[src/rtl/gpio_conv_ctrl.sv]
// Host command sequencer between the GPIO word pair and the 2D convolution datapath.
// Decodes toggle-handshaked commands, loads kernel/pixels, runs the convolution and returns results.
module gpio_conv_ctrl #(
    parameter int BIT_LEN    = 8,
    parameter int CONV_LEN   = 20,
    parameter int M_LEN      = 3,
    parameter int NB_ADDRESS = 10,
    parameter int RAM_WIDTH  = 13,
    parameter int GPIO_D     = 32
) (
    input  logic                  i_CLK,
    input  logic                  i_reset,
    input  logic [GPIO_D-1:0]     i_gpio,
    output logic [GPIO_D-1:0]     o_gpio,
    output logic                  o_k_we,
    output logic [3:0]            o_k_idx,
    output logic [BIT_LEN-1:0]    o_k_data,
    output logic                  o_ram_we,
    output logic [NB_ADDRESS-1:0] o_ram_addr,
    output logic [RAM_WIDTH-1:0]  o_ram_data,
    output logic [NB_ADDRESS-1:0] o_img_width,
    output logic                  o_conv_start,
    input  logic                  i_conv_done,
    input  logic [CONV_LEN-1:0]   i_conv_data,
    output logic                  o_led
);

    localparam logic [1:0] ST_IDLE    = 2'd0;
    localparam logic [1:0] ST_EXEC    = 2'd1;
    localparam logic [1:0] ST_RUN     = 2'd2;
    localparam logic [1:0] ST_RD_WAIT = 2'd3;

    localparam logic [3:0] OP_NOP      = 4'd0;
    localparam logic [3:0] OP_SOFT_RST = 4'd1;
    localparam logic [3:0] OP_LOAD_K   = 4'd2;
    localparam logic [3:0] OP_LOAD_PIX = 4'd3;
    localparam logic [3:0] OP_SET_SIZE = 4'd4;
    localparam logic [3:0] OP_START    = 4'd5;
    localparam logic [3:0] OP_READ     = 4'd6;

    localparam logic [3:0]            K_LAST  = 4'(M_LEN * M_LEN - 1);
    localparam logic [NB_ADDRESS-1:0] MIN_WID = NB_ADDRESS'(M_LEN);

    logic [3:0]            gpio_op_reg;
    logic                  gpio_tog_reg;
    logic [RAM_WIDTH-1:0]  gpio_pay_reg;

    logic [1:0]            state_reg;
    logic                  last_tog_reg;
    logic [3:0]            op_reg;
    logic [RAM_WIDTH-1:0]  payload_reg;
    logic [3:0]            k_cnt_reg;
    logic [NB_ADDRESS-1:0] a_cnt_reg;
    logic                  ack_tog_reg;
    logic                  done_reg;
    logic                  err_reg;
    logic [CONV_LEN-1:0]   result_reg;
    logic                  k_we_reg;
    logic [3:0]            k_idx_reg;
    logic [BIT_LEN-1:0]    k_data_reg;
    logic                  ram_we_reg;
    logic [NB_ADDRESS-1:0] ram_addr_reg;
    logic [RAM_WIDTH-1:0]  ram_data_reg;
    logic [NB_ADDRESS-1:0] img_width_reg;
    logic                  conv_start_reg;

    logic busy;
    logic accept;
    logic clear_all;
    logic unused_rsvd;

    assign busy        = (state_reg != ST_IDLE);
    assign accept      = !busy && (gpio_tog_reg != last_tog_reg);
    assign clear_all   = i_reset || (state_reg == ST_EXEC && op_reg == OP_SOFT_RST);
    assign unused_rsvd = ^i_gpio[26:RAM_WIDTH];

    // Pin sampling is kept outside the soft reset so a held toggle is not re-seen as new.
    always_ff @(posedge i_CLK) begin
        if (i_reset) begin
            gpio_op_reg  <= '0;
            gpio_tog_reg <= 1'b0;
            gpio_pay_reg <= '0;
        end else begin
            gpio_op_reg  <= i_gpio[31:28];
            gpio_tog_reg <= i_gpio[27];
            gpio_pay_reg <= i_gpio[RAM_WIDTH-1:0];
        end
    end

    always_ff @(posedge i_CLK) begin
        if (clear_all) begin
            state_reg      <= ST_IDLE;
            last_tog_reg   <= i_reset ? 1'b0 : last_tog_reg;
            ack_tog_reg    <= i_reset ? 1'b0 : last_tog_reg;
            op_reg         <= '0;
            payload_reg    <= '0;
            k_cnt_reg      <= '0;
            a_cnt_reg      <= '0;
            done_reg       <= 1'b0;
            err_reg        <= 1'b0;
            result_reg     <= '0;
            k_we_reg       <= 1'b0;
            k_idx_reg      <= '0;
            k_data_reg     <= '0;
            ram_we_reg     <= 1'b0;
            ram_addr_reg   <= '0;
            ram_data_reg   <= '0;
            img_width_reg  <= '0;
            conv_start_reg <= 1'b0;
        end else begin
            k_we_reg       <= 1'b0;
            ram_we_reg     <= 1'b0;
            conv_start_reg <= 1'b0;
            case (state_reg)
                ST_IDLE: begin
                    if (accept) begin
                        last_tog_reg <= gpio_tog_reg;
                        op_reg       <= gpio_op_reg;
                        payload_reg  <= gpio_pay_reg;
                        state_reg    <= ST_EXEC;
                    end
                end
                ST_EXEC: begin
                    ack_tog_reg <= last_tog_reg;
                    state_reg   <= ST_IDLE;
                    case (op_reg)
                        OP_NOP: ;
                        OP_LOAD_K: begin
                            k_we_reg   <= 1'b1;
                            k_idx_reg  <= k_cnt_reg;
                            k_data_reg <= payload_reg[BIT_LEN-1:0];
                            k_cnt_reg  <= (k_cnt_reg == K_LAST) ? 4'd0 : k_cnt_reg + 4'd1;
                        end
                        OP_LOAD_PIX: begin
                            ram_we_reg   <= 1'b1;
                            ram_addr_reg <= a_cnt_reg;
                            ram_data_reg <= payload_reg;
                            a_cnt_reg    <= a_cnt_reg + 1'b1;
                        end
                        OP_SET_SIZE: begin
                            img_width_reg <= payload_reg[NB_ADDRESS-1:0];
                            a_cnt_reg     <= '0;
                            k_cnt_reg     <= '0;
                        end
                        OP_START: begin
                            if (img_width_reg < MIN_WID) begin
                                err_reg <= 1'b1;
                            end else begin
                                // Ack is deferred until the datapath reports completion.
                                ack_tog_reg    <= ack_tog_reg;
                                err_reg        <= 1'b0;
                                done_reg       <= 1'b0;
                                conv_start_reg <= 1'b1;
                                state_reg      <= ST_RUN;
                            end
                        end
                        OP_READ: begin
                            ack_tog_reg  <= ack_tog_reg;
                            ram_addr_reg <= payload_reg[NB_ADDRESS-1:0];
                            state_reg    <= ST_RD_WAIT;
                        end
                        default: err_reg <= 1'b1;
                    endcase
                end
                ST_RUN: begin
                    if (i_conv_done) begin
                        done_reg    <= 1'b1;
                        ack_tog_reg <= last_tog_reg;
                        state_reg   <= ST_IDLE;
                    end
                end
                default: begin
                    result_reg  <= i_conv_data;
                    ack_tog_reg <= last_tog_reg;
                    state_reg   <= ST_IDLE;
                end
            endcase
        end
    end

    assign o_gpio       = {ack_tog_reg, busy, done_reg, err_reg,
                           {(GPIO_D - 4 - CONV_LEN){unused_rsvd & 1'b0}}, result_reg};
    assign o_k_we       = k_we_reg;
    assign o_k_idx      = k_idx_reg;
    assign o_k_data     = k_data_reg;
    assign o_ram_we     = ram_we_reg;
    assign o_ram_addr   = ram_addr_reg;
    assign o_ram_data   = ram_data_reg;
    assign o_img_width  = img_width_reg;
    assign o_conv_start = conv_start_reg;
    assign o_led        = busy;

endmodule

[config.mk]
export PLATFORM = ihp-sg13g2
export DESIGN_NAME = gpio_conv_ctrl
export DESIGN_NICKNAME = d
export VERILOG_FILES = /design/src/rtl/gpio_conv_ctrl.sv
export SDC_FILE = /design/constraint.sdc
export NUM_CORES = 1
export LEC_CHECK = 0
export BUFFER_PORTS_ARGS = -buffer_cell sg13g2_buf_2
export CAP_MARGIN = 20
export CORE_ASPECT_RATIO = 2
export CORE_MARGIN = 24
export CORE_UTILIZATION = 54
export DETAILED_ROUTE_END_ITERATION = 12
export PLACE_DENSITY = 0.94
export RECOVER_POWER = 25
export SLEW_MARGIN = 10
export SYNTH_ARGS = -nofsm -noshare
export SYNTH_HDL_FRONTEND = slang
export SYNTH_SLANG_ARGS = --single-unit
[constraint.sdc]
create_clock -name i_CLK -period 1.45 [get_ports i_CLK]
set_clock_uncertainty 0.05 [all_clocks]
set_input_delay 0.145 -clock i_CLK [delete_from_list [all_inputs] [get_ports i_CLK]]
set_output_delay 0.145 -clock i_CLK [all_outputs]
set_load 0.005 [all_outputs]
==> results of run 1 <==
[critical path, stage by stage (launching register included)]
cell,delay [ns]
dfrbpq_1,0.28
nand2b_2,0.15
nor3_2,0.18
a21o_2,0.23
buf_2,0.16
buf_4,0.15
a21oi_1,0.05
[per-layer routing]
metal   GRT usage (%)  vias up
Metal2           27.0     2342
Metal1              -     2546
Metal3           11.1      244
Metal4           1.15        4
Metal5              0        -
[cell families (layout without fill, tap and decap cells)]
logic type	after synthesis	in the layout	synth area share, %
muxes	12	12	2.16
xor gates and xnor gates	10	10	1.44
buffers and inverters	59	274	5.41
other	2	131	0.144
AOI/OAI and AO/OA	97	97	8.85
DFF	123	123	59.9
and+or+nand+nor	275	275	22.1
[cells in the mapped netlist (7+ instances only)]
master,count
inv_1,7
mux2_1,12
nor2_1,43
nand2_1,144
a21oi_1,83
nand2b_1,15
nor3_1,15
buf_1,31
nand3_1,7
dfrbpq_1,123
o21ai_1,10
nor2b_1,25
buf_2,15
[how the worst max path moves through the flow]
stage,to,slack [ns],start
2_1_floorplan,state_reg[1]$_SDFFE_PP0P_,0.26,state_reg[1]$_SDFFE_PP0P_
3_3_place_gp,state_reg[0]$_SDFFE_PP0P_,0.09,state_reg[0]$_SDFFE_PP0P_
3_5_place_dp,state_reg[0]$_SDFFE_PP0P_,0.05,state_reg[0]$_SDFFE_PP0P_
4_1_cts,payload_reg[11]$_SDFFE_PP0P_,0.03,state_reg[0]$_SDFFE_PP0P_
5_1_grt,o_img_width[1]$_SDFFE_PP0P_,-0.01,op_reg[0]$_SDFFE_PP0P_
6_report,result_reg[13]$_SDFFE_PP0N_,0.08,state_reg[0]$_SDFFE_PP0P_
[cell type report]
class	instances	share of cell area [%]
Clock inverter	5	0.192
Timing Repair Buffer	213	14.9
Sequential cell	123	42.6
Multi-Input combinational cell	394	24.7
Inverter	7	0.269
Tie cell	131	6.72
Clock buffer	49	10.6
[metrics by stage]
| stage | TNS, ns | setup WS, ns | cell area [sq um] | power, W | instances |
|---|---|---|---|---|---|
| after floorplan | 0 | 0.263 | 11000 | 0.00487 | 707 |
| after global placement | 0 | 0.0930 | 12000 | 0.00494 | 824 |
| after detailed placement | 0 | 0.0524 | 12000 | 0.00494 | 824 |
| after CTS | 0 | 0.0342 | 14200 | 0.00955 | 918 |
| after global routing | -0.00969 | -0.00952 | 14100 | 0.00977 | 922 |
| final | 0 | 0.0788 | 14100 | 0.00956 | 922 |
[power by group through the flow]
stage               Clock (W)  Combinational [W]  Sequential (W)
floorplan                   0           0.000165         0.00470
global placement            0           0.000217         0.00472
detailed placement          0           0.000224         0.00472
CTS                   0.00457           0.000295         0.00469
global route          0.00473           0.000346         0.00469
finish                0.00455           0.000318         0.00469
[what timing repair did]
| action | 4_1_cts | 5_1_grt |
|---|---|---|
| hold buffers | 40 | 0 |
| gates resized for setup | 0 | 6 |
| setup endpoints to repair | 0 | 73 |
| setup buffers | 0 | 4 |
| endpoints found under the hold margin | 41 | 0 |
==> metrics, run 1 <==
via/cell ratio 5.57; FMAX 0.729 GHz; DR vias around 5100; area share of the largest cell type after synthesis 59.9%; Yosys top cell by area dfrbpq_1; # Taps 0; Synth Area per Inst 17.4 sq um; worst-case clock buffer depth 3; crit path launch type flip-flop; FF+latch count, synth 123; DRT antenna net count 0; Crit Path Class reg2reg; switching share of power 15.5%; die width 145 microns; P_sw 0.00148 W; DR WL Metal3 8520 microns; Fin. Hold Viols 0; Total GRT Usage a little under a tenth; # diodes 0; Flop pwr share 49.1%; First DRT Iteration DRCs 406; ys flop type dfrbpq_1; worst hold-check path type reg2reg; YS warnings 1; commonest non-fill, non-tap cell in the layout nand2_1; crit path DAT 1.55 ns; Worst R2R Start state_reg[0]$_SDFFE_PP0P_; CP required 1.63 ns; Max VDD drop 7.97 mV; Routability Congestion 0.543; worst r2r path cells 6; register area share after synthesis 59.9%; Clock Sink Count roughly 120; max cap viols 0; static leakage between 300 and 400 nW; status finished, violations left; Initial Utilization a little under three fifths; fill count 698; Min-Delay Endpoint payload_reg[9]$_SDFFE_PP0P_; pins over their fanout limit 1; CTS tree built; crit end category flip-flop; register area 0.00603 sq mm; synthesized instance count 578; period utilisation layout 94.6%; Clk pwr share 47.6%; hpwl dp 16200 microns; FF-to-FF End result_reg[13]$_SDFFE_PP0N_; Layout area overhead 40.5%; Max Slew Vio Count 0; Worst Tran Pin Value 0.339 ns; Post-route DRC 0; I/O pin cnt 136; failing checks fanout limit; final core utilization 77.6%; share of cells above drive strength 1 15.8%; vias in the first global route between 4000 and 5000; Metal2 WL 13500 microns; core area 0.0182 sq mm; Pwr Density roughly 680 mW/mm^2; maximum fanout along the worst path 8; Chip Height around 240 microns; Root Driver buf_8; Setup Viol. Count Final 0; reg2reg setup slack 0.08 ns; H-tree depth 5; Worst-Skew Late Latency 0.37 ns; commonest cells after routing, fill and taps aside nand2_1, dfrbpq_1, tiehi, buf_2, buf_1; first-pass GRT wire length 35500 microns; drt first pass iters 5; uppermost routed layer Metal5; Metal4 WL 2060 microns; Congestion Overflow GR 0; Multi-input gate area between 0.003 and 0.004 sq mm; Slew headroom 86.5%; Port Buffers approximately 110; largest net degree at the start of global routing 17; Worst Hold Launch gpio_pay_reg[9]$_SDFF_PP0_; Distinct cells, synth 33; synth top area cells dfrbpq_1, nand2_1, a21oi_1; Post-Route Hold Slack 0.224 ns; Comb power frac 3.3%; number of antenna violations at the first check in global routing 0; Synth Cell Area 0.0101 sq mm; total CTS buffers 49; max reg flops 20; Die ar. 0.0348 sq mm; Site Rows 50; final net count 974; crit path time final around 1.4 ns; Routed WL about 24000 microns; post-DR wirelength/cell between 20 and 30 microns; clock-pin slew on the worst setup and hold paths 0.02 ns; Worst Hold Depth 2; Internal Power 0.00808 W
Power figures use the tool's default switching activity.
==> inputs of run 2 (changes only) <==
--- a/config.mk
+++ b/config.mk
@@ -8,3 +8,3 @@
 export BUFFER_PORTS_ARGS = -buffer_cell sg13g2_buf_2
-export CAP_MARGIN = 20
+export CAP_MARGIN = 25
 export CORE_ASPECT_RATIO = 2
@@ -12,2 +12,3 @@
 export CORE_UTILIZATION = 54
+export CTS_CLUSTER_DIAMETER = 100
 export DETAILED_ROUTE_END_ITERATION = 12
==> constraint.sdc (replaced) <==
create_clock -name i_CLK -period 1.45 [get_ports i_CLK]
set_clock_uncertainty 0.05 [all_clocks]
set_input_delay 0 -clock i_CLK [delete_from_list [all_inputs] [get_ports i_CLK]]
set_output_delay 0 -clock i_CLK [all_outputs]
set_load 0.005 [all_outputs]
==> metrics, run 2 (synthesis gave the netlist of run 1 again) <==
Root Driver buf_8 (unchanged); Design Area, Final 0.0143 sq mm (was 0.0141 sq mm); static leakage 369 nW (was 371 nW); crit path DAT 1.58 ns (was 1.55 ns); Congestion Overflow GR 0 (unchanged); Multi-input gate area 0.00350 sq mm (was 0.00349 sq mm); DR vias 5468 (was 5136); hpwl dp 16300 microns (was 16200 microns); Site Rows 50 (unchanged); Layout area overhead 42.3% (was 40.5%); First DRT Iteration DRCs 400 (was 406); Max Slew Vio Count 0 (unchanged); Port Buffers 113 (unchanged); Slew headroom 88.1% (was 86.5%); H-tree depth 5 (unchanged); fill count 670 (was 698); final net count 983 (was 974); commonest non-fill, non-tap cell in the layout nand2_1 (unchanged); status finished, violations left (unchanged); Flop pwr share 48.7% (was 49.1%); CP peak stage delay 0.24 ns (was 0.28 ns); Placement Cell Area 0.0121 sq mm (was 0.0120 sq mm); max cap viols 0 (unchanged); crit end category flip-flop (unchanged); CP required 1.63 ns (about the same); Clock Sink Count 123 (unchanged); core area 0.0182 sq mm (unchanged); Post-route DRC 0 (unchanged); Initial Utilization 55.2% (unchanged); max reg flops 20 (unchanged); Crit Path Class reg2reg (unchanged); Cell Chain, Critical Path buf_1 > nand2b_1 > o21ai_1 > buf_2 > nand4_1 > xor2_1 > nor2_1 (was nand2b_2 > nor3_2 > a21o_2 > buf_2 > buf_4 > a21oi_1); CP top delay family simple AND/OR/NAND/NOR gates (unchanged); share of cells above drive strength 1 15.7% (was 15.8%); # Taps 0 (unchanged); die width 145 microns (unchanged); P_sw 0.00153 W (was 0.00148 W); crit path launch type flip-flop (unchanged); Internal Power 0.00810 W (was 0.00808 W); worst-case clock buffer depth 3 (unchanged); DRT antenna net count 0 (unchanged); largest net degree at the start of global routing 17 (unchanged); Die ar. 0.0348 sq mm (unchanged); clock-pin slew on the worst setup and hold paths 0.02 ns (about the same); worst hold-check path type in2reg (was reg2reg); Setup Viol. Count Final 0 (unchanged); period utilisation layout 96.1% (was 94.6%); Pwr Total 0.00962 W (was 0.00956 W); placed insts 826 (was 824); total CTS buffers 49 (unchanged); register area 0.00603 sq mm (about the same); Max VDD drop 6.87 mV (was 7.97 mV); number of antenna violations at the first check in global routing 0 (unchanged); pins over their fanout limit 1 (unchanged); Chip Height 241 microns (unchanged); Comb power frac 3.6% (was 3.3%); post-route insts no fill 931 (was 922); Slowest-stage cell, CP dfrbpq_1 (unchanged); crit path time final 1.39 ns (was 1.37 ns); Worst Tran Pin Value 0.298 ns (was 0.339 ns); commonest cells after routing, fill and taps aside nand2_1, tiehi, dfrbpq_1, buf_1, a21oi_1 (was nand2_1, dfrbpq_1, tiehi, buf_2, buf_1); Fin. Hold Viols 0 (unchanged); Total GRT Usage 10.3% (was 9.26%); Pwr Density 672 mW/mm^2 (was 676 mW/mm^2); first-pass GRT wire length 39100 microns (was 35500 microns); vias in the first global route 5167 (was 4849); CTS tree built (unchanged); Worst-Skew Late Latency 0.37 ns (about the same); Routability Congestion 0.537 (was 0.543); # diodes 0 (unchanged); failing checks fanout limit (unchanged); Buf/Inv on CP 2 (unchanged); drt first pass iters 4 (was 5); switching share of power 15.9% (was 15.5%); via/cell ratio 5.87 (was 5.57); post-DR wirelength/cell 28.3 microns (was 26.2 microns); I/O pin cnt 136 (unchanged); FMAX 0.718 GHz (was 0.729 GHz); Clk pwr share 47.7% (was 47.6%); maximum fanout along the worst path 7 (was 8); Routed WL 26300 microns (was 24100 microns)
-- run 2: power groups by stage --
stage          combinational (W)  clock, W  sequential, W
6_report                0.000344   0.00459        0.00469
5_1_grt                 0.000375   0.00478        0.00469
4_1_cts                 0.000316   0.00460        0.00469
3_5_place_dp            0.000236         0        0.00472
3_3_place_gp            0.000230         0        0.00472
2_1_floorplan           0.000165         0        0.00470
-- run 2: worst register-to-register path, stage by stage (launching register included) --
cell	delay, ns
dfrbpq_1	0.24
buf_1	0.14
nand2b_1	0.14
o21ai_1	0.15
buf_2	0.14
nand4_1	0.18
xor2_1	0.15
nor2_1	0.07
-- run 2: final cells by class --
class                      instances  share of cell area (%)
sequential                       123                    42.1
multi-input combinational        394                    24.4
timing repair buffer             222                    15.9
clock buffer                      49                    10.5
tie                              131                    6.64
inverter                           7                   0.266
clock inverter                     5                   0.190
-- run 2: repair_timing --
action	CTS	global route
endpoints found under the setup margin	0	34
setup buffers	0	5
resized for setup	0	10
hold buffers	46	0
hold endpoints to repair	51	0
-- run 2: per-stage QoR --
step           setup WS, ns  hold WS [ns]  setup TNS [ns]  utilization (%)
2_1_floorplan         0.263        0.0401               0                -
3_3_place_gp          0.156         0.104               0             66.1
3_5_place_dp          0.119         0.104               0             66.1
4_1_cts              0.0790         0.104               0             78.7
5_1_grt            -0.00274        0.0842        -0.00274             78.5
6_report             0.0569         0.120               0             78.5
-- run 2: worst paths after layout --
check                               from                           end  slack, ns  cells past startpoint
min                            i_gpio[7]    gpio_pay_reg[7]$_SDFF_PP0_       0.12                      3
max reg2reg       op_reg[1]$_SDFFE_PP0P_     a_cnt_reg[3]$_SDFFE_PP0P_       0.06                      7
max               op_reg[1]$_SDFFE_PP0P_     a_cnt_reg[3]$_SDFFE_PP0P_       0.06                      7
min reg2reg  gpio_pay_reg[10]$_SDFF_PP0_  payload_reg[10]$_SDFFE_PP0P_       0.22                      2
-- run 2: metal layers --
layer	up-vias	global-route usage [%]	wire (microns)
Metal1	2554	-	-
Metal2	2591	29.9	14500
Metal3	320	12.5	9210
Metal4	3	1.07	2600
Metal5	-	0	27
==> inputs of run 3 (changes only) <==
Settings changed: CORE_MARGIN 24 to 25, CORE_UTILIZATION 54 to 58, PLACE_DENSITY 0.94 to 0.95.
Clock period 1.45 ns to 1.7 ns, I/O delays scaled along.
==> metrics, run 3 (synthesis gave the netlist of run 1 again) <==
final net count 971 (was 983); Cell Chain, Critical Path buf_1 > xnor2_1 > nor4_1 > nand3_1 > xor2_1 > nor2_1 (was buf_1 > nand2b_1 > o21ai_1 > buf_2 > nand4_1 > xor2_1 > nor2_1); Site Rows 48 (was 50); Multi-input gate area 0.00348 sq mm (was 0.00350 sq mm); Slowest-stage cell, CP nor4_1 (was dfrbpq_1); Worst-Skew Late Latency 0.37 ns (about the same); failing checks fanout limit (unchanged); max reg flops 20 (unchanged); Initial Utilization 59.9% (was 55.2%); crit end category flip-flop (unchanged); post-route insts no fill 919 (was 931); die width 143 microns (was 145 microns); crit path launch type flip-flop (unchanged); Clock Sink Count 123 (unchanged); Port Buffers 113 (unchanged); Die ar. 0.0338 sq mm (was 0.0348 sq mm); Max Slew Vio Count 0 (unchanged); largest net degree at the start of global routing 17 (unchanged); Chip Height 236 microns (was 241 microns); hpwl dp 17600 microns (was 16300 microns); total CTS buffers 49 (unchanged); Setup crit start op_reg[1]$_SDFFE_PP0P_ (unchanged); commonest non-fill, non-tap cell in the layout nand2_1 (unchanged); Crit Path Class reg2reg (unchanged); DR vias 5965 (was 5468); worst hold-check path type in2reg (unchanged); Worst Setup EP k_cnt_reg[2]$_SDFFE_PP0P_ (was a_cnt_reg[3]$_SDFFE_PP0P_); pins over their fanout limit 1 (unchanged); Pwr Density 590 mW/mm^2 (was 672 mW/mm^2); Max VDD drop 9.08 mV (was 6.87 mV); placed insts 816 (was 826); # Taps 0 (unchanged); Worst Tran Pin Value 0.506 ns (was 0.298 ns); register area 0.00603 sq mm (about the same); worst r2r path cells 6 (was 7); fill count 532 (was 670); status finished, violations left (unchanged); Layout area overhead 39.9% (was 42.3%); first-pass GRT wire length 47100 microns (was 39100 microns); Slew headroom 79.8% (was 88.1%); crit path time final 1.65 ns (was 1.39 ns); # diodes 0 (unchanged); I/O pin cnt 136 (unchanged); crit path DAT 1.84 ns (was 1.58 ns); worst-case clock buffer depth 3 (unchanged); Post-route DRC 0 (unchanged); number of antenna violations at the first check in global routing 0 (unchanged); H-tree depth 5 (unchanged); Routability Congestion 0.564 (was 0.537); CP top delay family simple AND/OR/NAND/NOR gates (unchanged); max cap viols 0 (unchanged); drt first pass iters 5 (was 4); vias in the first global route 5686 (was 5167); Setup Viol. Count Final 0 (unchanged); core area 0.0168 sq mm (was 0.0182 sq mm); setup_tns 0 ns (unchanged); First DRT Iteration DRCs 528 (was 400); share of cells above drive strength 1 13.6% (was 15.7%); Routed WL 32700 microns (was 26300 microns); FF-to-FF End k_cnt_reg[2]$_SDFFE_PP0P_ (was a_cnt_reg[3]$_SDFFE_PP0P_); commonest cells after routing, fill and taps aside nand2_1, dfrbpq_1, tiehi, buf_1, a21oi_1 (was nand2_1, tiehi, dfrbpq_1, buf_1, a21oi_1); CP required 1.88 ns (was 1.63 ns); reg2reg setup slack 0.05 ns (was 0.06 ns); post-DR wirelength/cell 35.6 microns (was 28.3 microns); maximum fanout along the worst path 5 (was 7); Total GRT Usage 13.4% (was 10.3%); Congestion Overflow GR 0 (unchanged); Worst R2R Start op_reg[1]$_SDFFE_PP0P_ (unchanged); FMAX 0.605 GHz (was 0.718 GHz); period utilisation layout 97.2% (was 96.1%); static leakage 299 nW (was 369 nW); via/cell ratio 6.49 (was 5.87); Root Driver buf_8 (unchanged); Fin. Hold Viols 0 (unchanged); Levels on crit path 6 (was 7); clock-pin slew on the worst setup and hold paths 0.03 ns (was 0.02 ns); CP peak stage delay 0.42 ns (was 0.24 ns); Buf/Inv on CP 1 (was 2); DRT antenna net count 0 (unchanged); CTS tree built (unchanged)
run 3: cell types whose count changed in the layout (fill, tap and decap cells not counted), moves of 2 or more:
cell / previous run / this run
dlygate4sd3_1: 46 / 44
buf_8: 39 / 33
buf_2: 79 / 69
buf_1: 90 / 96
run 3: cell type report:
cell class / count / area share (%)
Clock inverter: 5 / 0.193
Clock buffer: 49 / 10.7
Timing Repair Buffer: 210 / 14.6
Inverter: 7 / 0.271
Tie cell: 131 / 6.75
Sequential cell: 123 / 42.8
Multi-Input combinational cell: 394 / 24.7
run 3: worst min-delay path by stage:
stage	startpoint	end	slack [ns]	depth (start not counted)
global placement	i_gpio[11]	gpio_pay_reg[11]$_SDFF_PP0_	0.10	2
floorplan	i_gpio[28]	gpio_op_reg[0]$_SDFF_PP0_	0.04	1
CTS	i_gpio[11]	gpio_pay_reg[11]$_SDFF_PP0_	0.09	3
global route	i_gpio[5]	gpio_pay_reg[5]$_SDFF_PP0_	0.09	3
finish	i_gpio[28]	gpio_op_reg[0]$_SDFF_PP0_	0.12	3
detailed placement	i_gpio[11]	gpio_pay_reg[11]$_SDFF_PP0_	0.10	2
run 3: layer usage:
metal	wire (microns)	share of wire (%)	vias to the layer above	global-route usage (%)
Metal5	40	0.12	-	0
Metal4	5860	18	8	4.81
Metal3	10900	33	618	15.1
Metal2	15900	49	2800	36.5
Metal1	-	-	2539	-
run 3: through the flow:
step | utilization (%) | hold WS (ns) | setup WS, ns | area, sq um | total power, W
5_1_grt | 83.8 | 0.0858 | -0.00956 | 14100 | 0.00846
4_1_cts | 84.0 | 0.0878 | 0.0641 | 14100 | 0.00820
3_3_place_gp | 70.6 | 0.103 | 0.302 | 11900 | 0.00420
6_report | 83.8 | 0.121 | 0.0473 | 14100 | 0.00831
3_5_place_dp | 70.6 | 0.103 | 0.130 | 11900 | 0.00421
2_1_floorplan | - | 0.0401 | 0.513 | 11000 | 0.00415
run 3: worst min-delay path, cell delays in order:
cell and delay [ns]:
dlygate4sd3_1 0.36, buf_2 0.08, nor2b_1 0.06
run 3: where the power goes:
part / switching (W) / total, W / internal, W
Sequential: 0.0000288 / 0.00400 / 0.00397
Combinational: 0.000170 / 0.000296 / 0.000126
Clock: 0.00122 / 0.00402 / 0.00279
Total: 0.00142 / 0.00831 / 0.00689
run 3: timing repair:
action                                  4_1_cts  5_1_grt
pin swaps                                     0        2
gates resized for setup                       1        0
gates cloned                                  0        0
endpoints found under the hold margin        53        0
endpoints found under the setup margin        1       10
hold buffers                                 44        0
setup buffers                                 0        5
